`config.mk`:
```
export PLATFORM = asap7
export DESIGN_NAME = dccc_operand_issue
export DESIGN_NICKNAME = d
export VERILOG_FILES = /design/src/rtl/doi_pkg.sv /design/src/rtl/dccc_cmd_fifo.sv /design/src/rtl/dccc_operand_issue.sv
export SDC_FILE = /design/constraint.sdc
export NUM_CORES = 1
export LEC_CHECK = 0
export ABC_AREA = 1
export BUFFER_PORTS_ARGS = -buffer_cell BUFx2_ASAP7_75t_R
export CORE_MARGIN = 1
export CORE_UTILIZATION = 37
export CORNER = WC
export CTS_CLUSTER_DIAMETER = 15
export DETAILED_ROUTE_END_ITERATION = 7
export SLEW_MARGIN = 20
export SYNTH_ARGS = -nofsm -noshare
export SYNTH_HDL_FRONTEND = slang
export SYNTH_SLANG_ARGS = --single-unit
```
`constraint.sdc`:
```
# times in ps, capacitances in fF
create_clock -name clk -period 1030 [get_ports clk]
set_input_delay 206 -clock clk [delete_from_list [all_inputs] [get_ports clk]]
set_output_delay 206 -clock clk [all_outputs]
set_load 5 [all_outputs]
```
`src/rtl/doi_pkg.sv`:
```
// Shared types and constants for the operand-issue buffer: command layout,
// occupancy states, legal mode limit and default depth.
package doi_pkg;

  localparam int         DOI_DEPTH_DEFAULT = 4;
  localparam logic [3:0] DOI_MODE_MAX      = 4'd4;

  typedef struct packed {
    logic [7:0] op1;
    logic [7:0] op2;
    logic [3:0] mode;
  } cmd_t;

  typedef enum logic [1:0] {
    EMPTY   = 2'd0,
    PARTIAL = 2'd1,
    FULL    = 2'd2
  } state_e;

  function automatic logic mode_legal(input logic [3:0] mode);
    return mode <= DOI_MODE_MAX;
  endfunction

endpackage

```
`src/rtl/dccc_cmd_fifo.sv`:
```
// Command storage with wrapping read/write pointers and a registered head entry
// that drives the downstream stage directly.
module dccc_cmd_fifo
  import doi_pkg::*;
#(
  parameter int DEPTH = DOI_DEPTH_DEFAULT
) (
  input  logic clk,
  input  logic rst,
  input  logic push,
  input  logic pop,
  input  logic flush,
  input  logic head_load,
  input  cmd_t wr_data,
  output cmd_t head
);

  localparam int PW = (DEPTH > 1) ? $clog2(DEPTH) : 1;

  cmd_t          mem [DEPTH];
  logic [PW-1:0] wr_ptr;
  logic [PW-1:0] rd_ptr;
  logic [PW-1:0] rd_ptr_nxt;

  assign rd_ptr_nxt = pop ? rd_ptr + PW'(1) : rd_ptr;

  // NOTE: storage is deliberately not reset; occupancy state guards every read.
  always_ff @(posedge clk) begin
    if (push) mem[wr_ptr] <= wr_data;
  end

  // Pointers wrap naturally because DEPTH is a power of two.
  always_ff @(posedge clk or posedge rst) begin
    if (rst) begin
      wr_ptr <= '0;
      rd_ptr <= '0;
    end else if (flush) begin
      wr_ptr <= '0;
      rd_ptr <= '0;
    end else begin
      if (push) wr_ptr <= wr_ptr + PW'(1);
      rd_ptr <= rd_ptr_nxt;
    end
  end

  // When the buffer is empty after this cycle's pop, the incoming command
  // becomes the head; otherwise the next stored entry is promoted.
  always_ff @(posedge clk or posedge rst) begin
    if (rst) begin
      head <= '0;
    end else if (!flush) begin
      if (push && head_load) head <= wr_data;
      else if (pop)          head <= mem[rd_ptr_nxt];
    end
  end

endmodule

```
`src/rtl/dccc_operand_issue.sv`:
```
// Operand issue buffer: FIFO of commands feeding a downstream case stage.
// Optional build macro DOI_MODE_CHECK_EN rejects modes above DOI_MODE_MAX.
module dccc_operand_issue
  import doi_pkg::*;
#(
  parameter int DEPTH = DOI_DEPTH_DEFAULT
) (
  input  logic        clk,
  input  logic        rst,
  input  logic        doi_in_valid,
  output logic        doi_in_ready,
  input  logic [7:0]  doi_in_op1,
  input  logic [7:0]  doi_in_op2,
  input  logic [3:0]  doi_in_mode,
  input  logic        doi_flush,
  output logic [7:0]  doi_out_op1,
  output logic [7:0]  doi_out_op2,
  output logic [3:0]  doi_out_mode,
  output logic        doi_out_valid,
  input  logic        doi_out_ready,
  output logic [15:0] doi_issue_cnt,
  output logic        doi_err_sticky
);

  localparam int CW = $clog2(DEPTH + 1);

  state_e        state;
  state_e        state_nxt;
  logic [CW-1:0] count;
  logic [CW-1:0] count_nxt;
  logic          accept;
  logic          mode_ok;
  logic          push;
  logic          pop;
  logic          head_load;
  cmd_t          in_cmd;
  cmd_t          head;

  assign doi_in_ready  = (state != FULL);
  assign doi_out_valid = (state != EMPTY);

  assign in_cmd = '{op1: doi_in_op1, op2: doi_in_op2, mode: doi_in_mode};

`ifdef DOI_MODE_CHECK_EN
  assign mode_ok = mode_legal(doi_in_mode);
`else
  assign mode_ok = 1'b1;
`endif

  assign accept    = doi_in_valid && doi_in_ready;
  assign push      = accept && mode_ok && !doi_flush;
  assign pop       = doi_out_valid && doi_out_ready && !doi_flush;
  assign head_load = (count == CW'(pop));

  always_ff @(posedge clk or posedge rst) begin
    if (rst) begin
      state <= EMPTY;
      count <= '0;
    end else begin
      state <= state_nxt;
      count <= count_nxt;
    end
  end

  // NOTE: defaults first so every path assigns both outputs and no latch is inferred.
  always_comb begin
    state_nxt = state;
    count_nxt = count;
    if (doi_flush) begin
      state_nxt = EMPTY;
      count_nxt = '0;
    end else begin
      unique case (state)
        EMPTY: begin
          if (push) begin
            state_nxt = PARTIAL;
            count_nxt = CW'(1);
          end
        end
        PARTIAL: begin
          if (push && !pop) begin
            count_nxt = count + CW'(1);
            if (count_nxt == CW'(DEPTH)) state_nxt = FULL;
          end else if (pop && !push) begin
            count_nxt = count - CW'(1);
            if (count == CW'(1)) state_nxt = EMPTY;
          end
        end
        FULL: begin
          if (pop) begin
            state_nxt = PARTIAL;
            count_nxt = count - CW'(1);
          end
        end
        default: begin
          state_nxt = EMPTY;
          count_nxt = '0;
        end
      endcase
    end
  end

  always_ff @(posedge clk or posedge rst) begin
    if (rst)      doi_issue_cnt <= '0;
    else if (pop) doi_issue_cnt <= doi_issue_cnt + 16'd1;
  end

`ifdef DOI_MODE_CHECK_EN
  always_ff @(posedge clk or posedge rst) begin
    if (rst)                     doi_err_sticky <= 1'b0;
    else if (doi_flush)          doi_err_sticky <= 1'b0;
    else if (accept && !mode_ok) doi_err_sticky <= 1'b1;
  end
`else
  assign doi_err_sticky = 1'b0;
`endif

  dccc_cmd_fifo #(.DEPTH(DEPTH)) u_fifo (
    .clk       (clk),
    .rst       (rst),
    .push      (push),
    .pop       (pop),
    .flush     (doi_flush),
    .head_load (head_load),
    .wr_data   (in_cmd),
    .head      (head)
  );

  assign doi_out_op1  = head.op1;
  assign doi_out_op2  = head.op2;
  assign doi_out_mode = head.mode;

endmodule
```
=== After elaboration in Yosys (flattened, before gate mapping) ===
Memory sizes are Yosys's and may differ from the RTL's.
Index checks and enable logic that the tools add are counted.

* Input port bits: 25
* Output and inout port bits: 39
* Logic and storage cells: 65
* Register bits after elaboration: 45
* Memory bits (writable): 80
* Memories kept: 1

* Bitwise operators: 1
* Muxes and demuxes: 22
* Add/subtract/negate cells: 5
* Reductions and logical operators: 17
* Equality and inequality tests: 11

{| class="wikitable"
|+ Memories
! name !! words !! bits a word !! rd ports !! clocked after memory_dff !! wr ports !! line !! source
|-
| u_fifo.mem || 4 || 20 || 1 || 0 || 1 || dccc_cmd_fifo.sv:20 || <nowiki>cmd_t mem [DEPTH];</nowiki>
|}

{| class="wikitable"
|+ Operators by type and width
! cell !! count
|-
| 20-bit two-way mux || 2
|-
| 2-bit two-way mux || 11
|-
| 16-bit by 1-bit adder with 16-bit output, second input constant || 1
|-
| 3-bit two-way mux || 5
|-
| 4-bit inequality test, second input constant || 3
|-
| 3-bit one-hot mux with 3 select lines || 1
|-
| 1-bit logical AND || 7
|-
| 3-bit inequality test, second input constant || 2
|-
| 2-bit one-hot mux with 3 select lines || 1
|-
| 2-bit nonzero test || 3
|-
| 5-bit AND reduction || 1
|-
| 2-bit by 1-bit adder with 2-bit output, second input constant || 2
|-
| 3-bit by 1-bit adder with 3-bit output, second input constant || 1
|-
| 3-bit by 1-bit == test with 1-bit output || 1
|-
| 3-bit by 1-bit == test with 1-bit output, second input constant || 1
|-
| 3-bit == test, second input constant || 1
|-
| 1-bit logical NOT || 3
|-
| 3-bit AND reduction || 1
|-
| 3-bit by 1-bit subtractor with 3-bit output, second input constant || 1
|-
| 2-bit by 1-bit == test with 1-bit output, second input constant || 1
|-
| 2-bit == test, second input constant || 1
|-
| 2-bit logical NOT || 1
|-
| 1-bit two-way mux || 2
|-
| 2-bit inequality test, second input constant || 1
|-
| 2 further kinds || 2
|}

=== Depth between registers and ports, before layout ===
Gate-level depths: netlist of the first run.

* Word-level depth: 9
* Mapped depth: 10
* Gate-level depth less buffers: 8

=== By module ===
A second synthesis of the first run with hierarchy kept.

* Cell total of the unflattened synthesis: 820
* Area total of the unflattened synthesis: 101.666 µm²

{| class="wikitable"
|+ Modules (own cells, without submodules)
! module !! cells an instance !! area each (µm²) !! instances
|-
| dccc_cmd_fifo || 659 || 80.657 || 1
|-
| dccc_operand_issue || 161 || 21.010 || 1
|}

=== Worst setup path after synthesis of the first run ===
Ideal clock, no wire load.

* Path type: input to register
* Start: input port doi_flush
* End: register u_fifo.head[15] (netlist name)
* Path slack: 472.5 ps
* Stages: 10
* Library setup time: 36.8 ps
* Buffers on the path: 3
* Arrival: 520.7 ps
* Required time: 993.2 ps
* Cell sequence: BUFx4f > INVx2 > NAND2x1 > OAI21x1 > NAND2x2 > BUFx3 > BUFx3 > OAI21x1 > OAI21x1 > OAI21x1

* Cells in the longest elaborated chain, start to end: 6

{| class="wikitable"
|+ RTL lines
! what !! line !! source
|-
| start: declaration || dccc_operand_issue.sv:15 || <nowiki>input logic doi_flush,</nowiki>
|-
| 1-bit logical NOT || n/a ||
|-
| 1-bit logical AND || dccc_operand_issue.sv:52 || <nowiki>assign pop = doi_out_valid && doi_out_ready && !doi_flush;</nowiki>
|-
| 2-bit two-way mux / 3-bit by 1-bit == test with 1-bit output (equally long branches) || dccc_cmd_fifo.sv:25, dccc_operand_issue.sv:53 ||
|-
| memory read 4 x 20 bit / 1-bit logical AND (equally long branches) || n/a ||
|-
| 20-bit two-way mux / 2-bit nonzero test (equally long branches) || n/a ||
|-
| 20-bit two-way mux / 2-bit AND reduction (equally long branches) || n/a ||
|}

Several ways; a longest one is shown, not always the timed one. The select of a mux whose other input is x is not followed.
A chain may end at the register's enable or synchronous reset.

=== Worst setup path after layout of the first run ===
* Start: register state[0]
* End: register u_fifo.head[13] (netlist name)

* Cells in the longest elaborated chain, start to end: 7

{| class="wikitable"
|+ RTL lines
! what !! line !! source
|-
| start: declaration || dccc_operand_issue.sv:27 || <nowiki>state_e state;</nowiki>
|-
| start signal: assignment || dccc_operand_issue.sv:60 || <nowiki>state <= state_nxt;</nowiki>
|-
| 2-bit nonzero test || dccc_operand_issue.sv:40 || <nowiki>assign doi_out_valid = (state != EMPTY);</nowiki>
|-
| 1-bit logical AND (2 in series) || dccc_operand_issue.sv:52 ||
|-
| 2-bit two-way mux / 3-bit by 1-bit == test with 1-bit output (equally long branches) || dccc_cmd_fifo.sv:25, dccc_operand_issue.sv:53 ||
|-
| memory read 4 x 20 bit / 1-bit logical AND (equally long branches) || n/a ||
|-
| 20-bit two-way mux / 2-bit nonzero test (equally long branches) || n/a ||
|-
| 20-bit two-way mux / 2-bit AND reduction (equally long branches) || n/a ||
|}

Several ways; a longest one is shown, not always the timed one. The select of a mux whose other input is x is not followed.

==> results.txt, run 1 <==
WHS Endpoint: doi_issue_cnt[9]
Clock Pin Slew Worst Setup and Hold Paths: 24 ps
Vias: 6275
vias in the first global route: 5910
actual slew at the worst max-slew pin: 232 ps
Slew headroom: 27.4%
Starting Density: 37.8%
Leak: 1090 nW
CTS root buf: BUFx4
WHS Path Cells: 1
f_max: 1440 MHz
mapped cell area: 97.4 sq um
pin count of the biggest net entering global routing: 42
global-route wire length before repair: 2970 microns
endpoints failing setup: 0
DRT Wirelength: 1850 microns
CTS tree: built
Setup CP Type: reg2reg
Layout area overhead: 13.5%
clock sinks: 125
final worst setup slack: 338 ps
Ports: 64
std cell rows: 59
R2R cell count: 8
Post-Route Setup TNS: 0 ps
RSZ-0062 raised after global routing: no
ANT nets after route: 0
total CTS buffers: 17
hpwl dp: 1240 microns
Hold Crit Class: reg2reg
Synth warnings: 1
sequential fraction of the synthesis area: 41.5%
hold path startpoint: doi_issue_cnt[9]
M4 wire length: 110 microns
final hold violations: 0
maximum vdd drop: 1.81 mV
Avg Inst Size Synth: 0.128 sq um
routed len/inst: 1.87 microns
Post-CTS Resized: 0
H-tree depth: 4
Yosys reg bits: 125
clk buf depth: 2
WP data required: 1116 ps
# diodes: 0
DRT M2 WL: 854 microns
Die Width: 18.2 microns
fin. max-slew vios: 0
Die Area: 332 sq um
Clk Latency, worst-skew pair: 124 ps
share of layout cells above drive strength 1: 16.1%
Startpoint Class: flop
Final nets: 883
CP Max Fanout: 21
max-cap violation count: 0
via/cell ratio: 6.34
M3 routed WL: 842 microns
worst reg2reg startpoint: state[0]
Mapped Cells: 761
pre-CTS WS: 272 ps
Pwr Density: 5120 nW/um^2
r2r setup slk: 338 ps
status: complete, no violations
post-CTS setup buffer count: 0
crit path DAT: 778 ps
CORE AREA: 257 sq um
drt initial violations: 126
Hold Buf Count CTS: 0
drt first pass iters: 2
clock skew: 8.29 ps
type of destination of the critical path: flop
RR Endpoint: u_fifo.head[13]
GRT Util Overall: 7.02%
# DRC: 0
post-layout min period: 692 ps
IO buf count: 62
Tcrit/Tclk final: 67.2%
die span in y: 18.2 microns
Yosys cell types: 28
GP Congestion: 0.531
grt total ovfl: 0
-- logic make-up (layout without fill, tap and decap cells) --
family                 Yosys count  count (layout)  share of synthesized area (%)
AO/OA/AOI/OAI                  218             218                           24.3
XOR/XNOR                        14              14                           2.31
flip-flops                     125             125                           41.5
other                            2              46                         0.0899
buffers and inverters          149             215                           8.18
AND/OR/NAND/NOR                253             253                           23.6
-- registers in the layout (all words and copies together) (netlist names) --
name and cells:
u_fifo.mem 80, u_fifo.head 20, doi_issue_cnt 16, count 3, state 2, u_fifo.rd_ptr 2, u_fifo.wr_ptr 2
-- per-layer routing --
layer,global-route usage [%],vias to the layer above,part of all wire [%]
M7,0,-,0
M4,1.98,47,6.0
M2,17.8,3472,46
M5,1.65,0,2.0
M6,0,0,0
M1,-,2554,-
M3,13.1,202,46
-- stage by stage --
stage / hold slack [ps] / cell area [sq um] / power, W / util [%] / cells
detailed placement: 94.3 / 105 / 0.000448 / 40.8 / 957
global route: 97.9 / 111 / 0.000588 / 43.0 / 989
global placement: 92.9 / 105 / 0.000448 / 40.8 / 957
floorplan: 89.7 / 99.3 / 0.000414 / - / 805
finish: 93.4 / 111 / 0.000566 / 43.0 / 989
CTS: 94.0 / 111 / 0.000571 / 43.0 / 989
-- final cells by class --
| class | instances | area, sq um |
|---|---|---|
| clock buffers | 21 | 4.33 |
| clock inverters | 11 | 1.15 |
| fillers | 1399 | 147 |
| inverters | 110 | 4.87 |
| multi-input cells | 485 | 48.9 |
| flip-flops and latches | 125 | 40.4 |
| well taps | 118 | 3.44 |
| tie cells | 46 | 2.01 |
| repair buffers | 73 | 5.42 |
-- layout by cell type (no fill, tap or decap), types with 2 or more instances in the layout --
cell / instances
NOR2x1: 192
INVx1: 107
AO21x1: 98
DFFHQNx1: 80
OAI21x1: 78
BUFx2: 68
DFFASRHQNx1: 45
TIEHIx1: 45
NAND2x1: 28
AOI211x1: 20
BUFx10: 18
AOI21x1: 15
XOR2x2: 13
AND2x2: 8
AND3x1: 7
NAND3x1: 6
OA21x2: 6
INVx3: 5
INVx2: 4
BUFx3: 4
NAND2x2: 3
NOR3x1: 3
INVx5: 3
AND4x1: 2
OR3x1: 2
-- worst max-delay path by stage --
stage | startpoint | to | slack (ps)
floorplan | doi_flush | u_fifo.head[15] | 472
global placement | doi_in_valid | u_fifo.head[13] | 279
detailed placement | doi_in_valid | u_fifo.head[13] | 272
CTS | state[0] | u_fifo.head[13] | 333
global route | state[0] | u_fifo.head[11] | 306
finish | state[0] | u_fifo.head[13] | 338
-- cell usage after synthesis (all sizes together) --
library cell | count | share of area (%)
AO21 | 98 | 8.8
NOR3 | 3 | 0.49
XOR2 | 13 | 2.1
AO22 | 1 | 0.13
NAND2 | 31 | 3.0
OR2 | 1 | 0.090
OR3 | 2 | 0.18
NOR2 | 192 | 17
OR4 | 1 | 0.10
OA21 | 6 | 0.63
DFFHQN | 80 | 24
AND2 | 8 | 0.72
XNOR2 | 1 | 0.16
DFFASRHQN | 45 | 18
OAI21 | 78 | 9.3
BUF | 39 | 3.2
TIEHI | 1 | 0.045
INV | 110 | 5.0
AND3 | 7 | 0.63
TIELO | 1 | 0.045
AOI211 | 20 | 3.6
AOI21 | 15 | 1.8
AND4 | 2 | 0.21
NAND3 | 6 | 0.99
-- worst max-delay path, stage by stage, from the launching register on --
cell,delay (ps)
DFFASRHQNx1,113
INVx1,50
OAI21x1,48
NOR2x1,59
NAND2x1,37
BUFx2,110
OA21x2,160
INVx1,46
OAI21x1,27
-- report_power, final --
group	leakage [nW]	total, W	internal (W)	switching (W)
combinational	636	0.000223	0.0000928	0.000130
sequential	353	0.000220	0.000185	0.0000353
clock	105	0.000123	0.0000730	0.0000495
total	1090	0.000566	0.000350	0.000215
No activity file was read; power rests on OpenSTA's default activity.
==> run 2, diff against run 1 <==
clock period = 610 ps   (was 1030 ps; I/O delays follow)
==> results.txt, run 2 (synthesis gave the netlist of run 1 again) <==
fin area: 113 sq um (+2.1%)
RR Endpoint: u_fifo.head[10]
Startpoint Class: flop
Setup CP Type: reg2reg
Ports: 64 (unchanged)
endpoints failing setup: 0 (unchanged)
clock sinks: 125 (unchanged)
M3 routed WL: 873 microns (+3.7%)
most frequent cells in the layout: NOR2x1, INVx1, AO21x1, DFFHQNx1, OAI21x1
M4 wire length: 105 microns (-4.5%)
cell family with most CP delay: simple AND/OR/NAND/NOR gates
Hold Crit Class: in2reg
max-cap violation count: 0 (unchanged)
CP Max Fanout: 8 (-62%)
drt first pass iters: 3 (+1)
IO buf count: 62 (unchanged)
clock skew: 8.20 ps (-0.0951 ps)
H-tree depth: 4 (unchanged)
Slew headroom: 32.7% (+5.3 points)
WP data required: 697 ps (-419 ps)
Die Width: 18.2 microns (unchanged)
Worst path slowest cell: DFFASRHQNx1
die span in y: 18.2 microns (unchanged)
GRT Util Overall: 7.12% (+0.095 points)
Post-Route Setup TNS: 0 ps (unchanged)
worst setup path startpoint: state[1]
via/cell ratio: 6.25 (-1.5%)
Multi-input gate area: 48.9 sq um (unchanged)
total CTS buffers: 17 (unchanged)
clk buf depth: 2 (unchanged)
Starting Density: 37.8% (unchanged)
routed len/inst: 1.87 microns (about the same)
Post-CTS Resized: 0 (unchanged)
# DRC: 0 (unchanged)
grt total ovfl: 0 (unchanged)
share of layout cells above drive strength 1: 17.0% (+0.97 points)
maximum vdd drop: 3.54 mV (+95%)
biggest regs: u_fifo.mem (80), u_fifo.head (20), doi_issue_cnt (16)
fin. max-slew vios: 0 (unchanged)
GP Congestion: 0.538 (+1.3%)
most common cell after layout, fill and taps aside: NOR2x1
crit-path cells: OAI21x1 > NOR2x1 > NAND2x1 > OAI21x1 > BUFx3 > NOR2x1 > NOR2x1 > OAI21x1
Biggest register: u_fifo.mem
CORE AREA: 257 sq um (unchanged)
hpwl dp: 1260 microns (+1.8%)
post-layout min period: 537 ps (-156 ps)
final hold violations: 0 (unchanged)
Layout area overhead: 15.9%
Leak: 1140 nW (+4.5%)
Placement Cell Area: 106 sq um (+0.99%)
final worst setup slack: 73.4 ps (-264 ps)
status: complete, no violations
drt initial violations: 129 (+2.4%)
Fill cells: 1382 (-1.2%)
crit path DAT: 624 ps (-154 ps)
max reg flops: 80 (unchanged)
type of destination of the critical path: flop
critical path depth in cells: 8 (unchanged)
worst reg2reg startpoint: state[1]
slowest stage delay, CP: 118 ps (-42 ps)
f_max: 1860 MHz (+29%)
Tcrit/Tclk final: 88.0% (+21 points)
Reg area: 40.4 sq um (unchanged)
Clock Pin Slew Worst Setup and Hold Paths: 24 ps (about the same)
ANT nets after route: 0 (unchanged)
post-CTS setup buffer count: 0 (unchanged)
hold path startpoint: doi_in_op1[5]
Clk Latency, worst-skew pair: 122 ps (about the same)
Die Area: 332 sq um (unchanged)
Vias: 6239 (-0.57%)
RSZ-0062 raised after global routing: no
r2r setup slk: 73 ps (-264 ps)
Pwr Density: 8770 nW/um^2 (+71%)
global-route wire length before repair: 2980 microns (+0.61%)
CTS root buf: BUFx4
CTS tree: built
# diodes: 0 (unchanged)
R2R cell count: 8 (unchanged)
DRT M2 WL: 836 microns (-2.1%)
vias in the first global route: 5902 (-0.14%)
DRT Wirelength: 1860 microns (+0.92%)
pre-CTS WS: 47.6 ps (-225 ps)
Worst Path Buf+Inv: 1 (-2)
Hold Buf Count CTS: 0 (unchanged)
std cell rows: 59 (unchanged)
Worst Setup EP: u_fifo.head[10]
Final nets: 892 (+1.0%)
pin count of the biggest net entering global routing: 42 (unchanged)
actual slew at the worst max-slew pin: 215 ps (-16.9 ps)
==> run 2: cell types whose count changed in the layout (fill, tap and decap cells not counted), moves of 2 or more <==
cell    before  now
INVx3        5    1
BUFx6f       0    2
BUFx24       1    3
BUFx5        1    6
==> run 2: worst min path at each step <==
stage | slack [ps] | cells past startpoint | endpoint
finish | 37 | 2 | u_fifo.mem[2][17]
global route | 30 | 2 | u_fifo.mem[2][11]
detailed placement | 95 | 1 | doi_issue_cnt[9]
CTS | 35 | 2 | u_fifo.mem[2][17]
floorplan | 90 | 1 | doi_issue_cnt[9]
global placement | 92 | 1 | doi_issue_cnt[9]
==> run 2: area by class of cell <==
type	count	share of cell area [%]
multi-input cells	485	43.4
clock buffers	23	4.54
repair buffers	82	5.73
flip-flops and latches	125	35.8
tie cells	46	1.78
well taps	118	3.05
clock inverters	9	1.42
inverters	110	4.32
==> run 2: routing by layer <==
| metal | global-route usage [%] | share of wire, % | vias up |
|---|---|---|---|
| M2 | 17.7 | 45 | 3424 |
| M5 | 1.87 | 2.4 | 0 |
| M7 | 0 | 0 | - |
| M3 | 13.6 | 47 | 191 |
| M1 | - | - | 2572 |
| M4 | 1.80 | 5.6 | 52 |
| M6 | 0 | 0 | 0 |
==> run 2: stage by stage <==
| stage | std cells | power, W | hold WS, ps | utilization, % |
|---|---|---|---|---|
| finish | 998 | 0.000990 | 36.9 | 43.9 |
| detailed placement | 966 | 0.000761 | 95.2 | 41.2 |
| global placement | 966 | 0.000761 | 92.5 | 41.2 |
| floorplan | 805 | 0.000698 | 89.7 | - |
| global route | 998 | 0.00103 | 30.1 | 43.9 |
| CTS | 998 | 0.000996 | 34.8 | 43.9 |
==> run 2: worst reg2reg max path, stage by stage (launching register included) <==
cell and delay, ps:
DFFASRHQNx1 118, OAI21x1 60, NOR2x1 63, NAND2x1 51, OAI21x1 71, BUFx3 71, NOR2x1 28, NOR2x1 25
OAI21x1 15
==> run 2: report_power, final <==
part           switching [W]  total [W]  leakage [nW]  internal, W
combinational       0.000222   0.000383           667     0.000160
clock              0.0000890   0.000236           124     0.000147
sequential         0.0000584   0.000370           353     0.000312
==> run 3, diff against run 2 <==
BUFFER_PORTS_ARGS = unset   (was -buffer_cell BUFx2_ASAP7_75t_R)
DONT_BUFFER_PORTS = 1   (was unset)
GPL_TIMING_DRIVEN = 0   (was unset)
==> results.txt, run 3 (synthesis gave the netlist of run 1 again) <==
Ports: 64 (unchanged)
Pwr Density: 8630 nW/um^2 (-1.6%)
biggest regs: u_fifo.mem (80), u_fifo.head (20), doi_issue_cnt (16)
CP Max Fanout: 10 (+2)
clock sinks: 125 (unchanged)
max-cap violation count: 0 (unchanged)
Startpoint Class: flop
R2R cell count: 7 (-1)
Post-Route Setup TNS: 0 ps (unchanged)
GRT Util Overall: 7.92% (+0.81 points)
Reg area: 40.4 sq um (unchanged)
Post-CTS Resized: 0 (unchanged)
f_max: 1880 MHz (+0.97%)
endpoints failing setup: 0 (unchanged)
actual slew at the worst max-slew pin: 167 ps (-48.0 ps)
Hold Crit Class: in2reg
maximum vdd drop: 2.77 mV (-22%)
post-CTS setup buffer count: 0 (unchanged)
Placement Cell Area: 103 sq um (-2.7%)
GP Congestion: 0.546 (+1.5%)
Final nets: 872 (-2.2%)
WHS Path Cells: 1 (-1)
clock skew: 7.90 ps (-0.299 ps)
Die Width: 18.2 microns (unchanged)
M4 wire length: 176 microns (+68%)
routed len/inst: 2.21 microns (+18%)
Slew headroom: 47.7% (+15 points)
CTS root buf: BUFx4
status: complete, no violations
Multi-input gate area: 48.9 sq um (unchanged)
slowest stage delay, CP: 120 ps (+2 ps)
Vias: 6381 (+2.3%)
fin area: 111 sq um (-1.8%)
hpwl dp: 1460 microns (+16%)
std cell rows: 59 (unchanged)
global-route wire length before repair: 3180 microns (+6.6%)
Starting Density: 37.8% (unchanged)
post-layout min period: 531 ps (-5.14 ps)
critical path depth in cells: 7 (-1)
r2r setup slk: 79 ps (+5 ps)
most frequent cells in the layout: NOR2x1, INVx1, AO21x1, DFFHQNx1, OAI21x1
pin count of the biggest net entering global routing: 23 (-45%)
RR Endpoint: u_fifo.head[19]
die span in y: 18.2 microns (unchanged)
worst setup path startpoint: state[0]
RSZ-0062 raised after global routing: no
clk buf depth: 2 (unchanged)
share of layout cells above drive strength 1: 15.1% (-1.9 points)
Clk Latency, worst-skew pair: 124 ps (+2 ps)
Fill cells: 1356 (-1.9%)
fin util: 43.1% (-0.80 points)
ANT nets after route: 0 (unchanged)
Worst Setup EP: u_fifo.head[19]
DRT M2 WL: 914 microns (+9.3%)
Die Area: 332 sq um (unchanged)
Leak: 1110 nW (-2.8%)
Layout area overhead: 13.8%
crit path DAT: 621 ps (-3 ps)
grt total ovfl: 0 (unchanged)
M3 routed WL: 1010 microns (+16%)
Clock Pin Slew Worst Setup and Hold Paths: 24 ps (about the same)
fin. max-slew vios: 0 (unchanged)
Worst path slowest cell: DFFASRHQNx1
final hold violations: 0 (unchanged)
Biggest register: u_fifo.mem
IO buf count: 0 (-100%)
DRT Wirelength: 2160 microns (+16%)
Setup CP Type: reg2reg
cell family with most CP delay: compound AO/OA/AOI/OAI gates
worst reg2reg startpoint: state[0]
most common cell after layout, fill and taps aside: NOR2x1
max reg flops: 80 (unchanged)
WHS: 6.63 ps (-30.3 ps)
via/cell ratio: 6.52 (+4.4%)
type of destination of the critical path: flop
WP data required: 700 ps (+2 ps)
# DRC: 0 (unchanged)
vias in the first global route: 5843 (-1.0%)
# diodes: 0 (unchanged)
total CTS buffers: 17 (unchanged)
drt first pass iters: 3 (unchanged)
Tcrit/Tclk final: 87.1% (-0.84 points)
drt initial violations: 107 (-17%)
CORE AREA: 257 sq um (unchanged)
H-tree depth: 4 (unchanged)
crit-path cells: NAND2x2 > NAND2x2 > OAI21x1 > BUFx2 > AO21x1 > NOR2x1 > OAI21x1
Worst Path Buf+Inv: 1 (unchanged)
CTS tree: built
==> run 3: cell type report <==
class | count | share of cell area, %
Inverter | 110 | 4.41
Clock inverter | 11 | 1.46
Tie cell | 46 | 1.82
Multi-Input combinational cell | 485 | 44.2
Buffer | 39 | 2.80
Timing Repair Buffer | 23 | 1.80
Tap cell | 118 | 3.11
Sequential cell | 125 | 36.5
Clock buffer | 21 | 3.96
==> run 3: repair_timing <==
| action | in CTS | in global routing |
|---|---|---|
| endpoints found under the hold margin | 11 | 54 |
| setup endpoints to repair | 0 | 0 |
| hold buffers | 1 | 20 |
==> run 3: where the power goes <==
| part | internal [W] | switching (W) | leakage [nW] |
|---|---|---|---|
| Clock | 0.000128 | 0.0000911 | 112 |
| Combinational | 0.000145 | 0.000223 | 647 |
| Sequential | 0.000312 | 0.0000560 | 353 |
==> run 3: how the worst min path moves through the flow <==
stage                     slack [ps]        startpoint           endpoint
final                              7     doi_in_op2[6]  u_fifo.mem[1][10]
after global routing             0.3     doi_in_op2[6]  u_fifo.mem[2][10]
after CTS                          1     doi_in_op1[5]  u_fifo.mem[2][17]
after detailed placement          95  doi_issue_cnt[9]   doi_issue_cnt[9]
after global placement            94  doi_issue_cnt[9]   doi_issue_cnt[9]
after floorplan                   90  doi_issue_cnt[9]   doi_issue_cnt[9]
==> run 3: metal layers <==
metal	part of all wire (%)	vias up	track usage, %
M7	0	-	0
M6	0	0	0
M5	2.4	0	1.82
M4	8.2	52	2.65
M3	47	278	15.5
M2	42	3519	18.9
M1	-	2532	-
==> run 3: per-stage QoR <==
step	cells	total power (W)	worst slack [ps]
CTS	958	0.000959	75.5
global route	978	0.000991	56.7
floorplan	805	0.000698	136
finish	978	0.000956	78.5
global placement	923	0.000739	61.9
detailed placement	925	0.000740	59.8
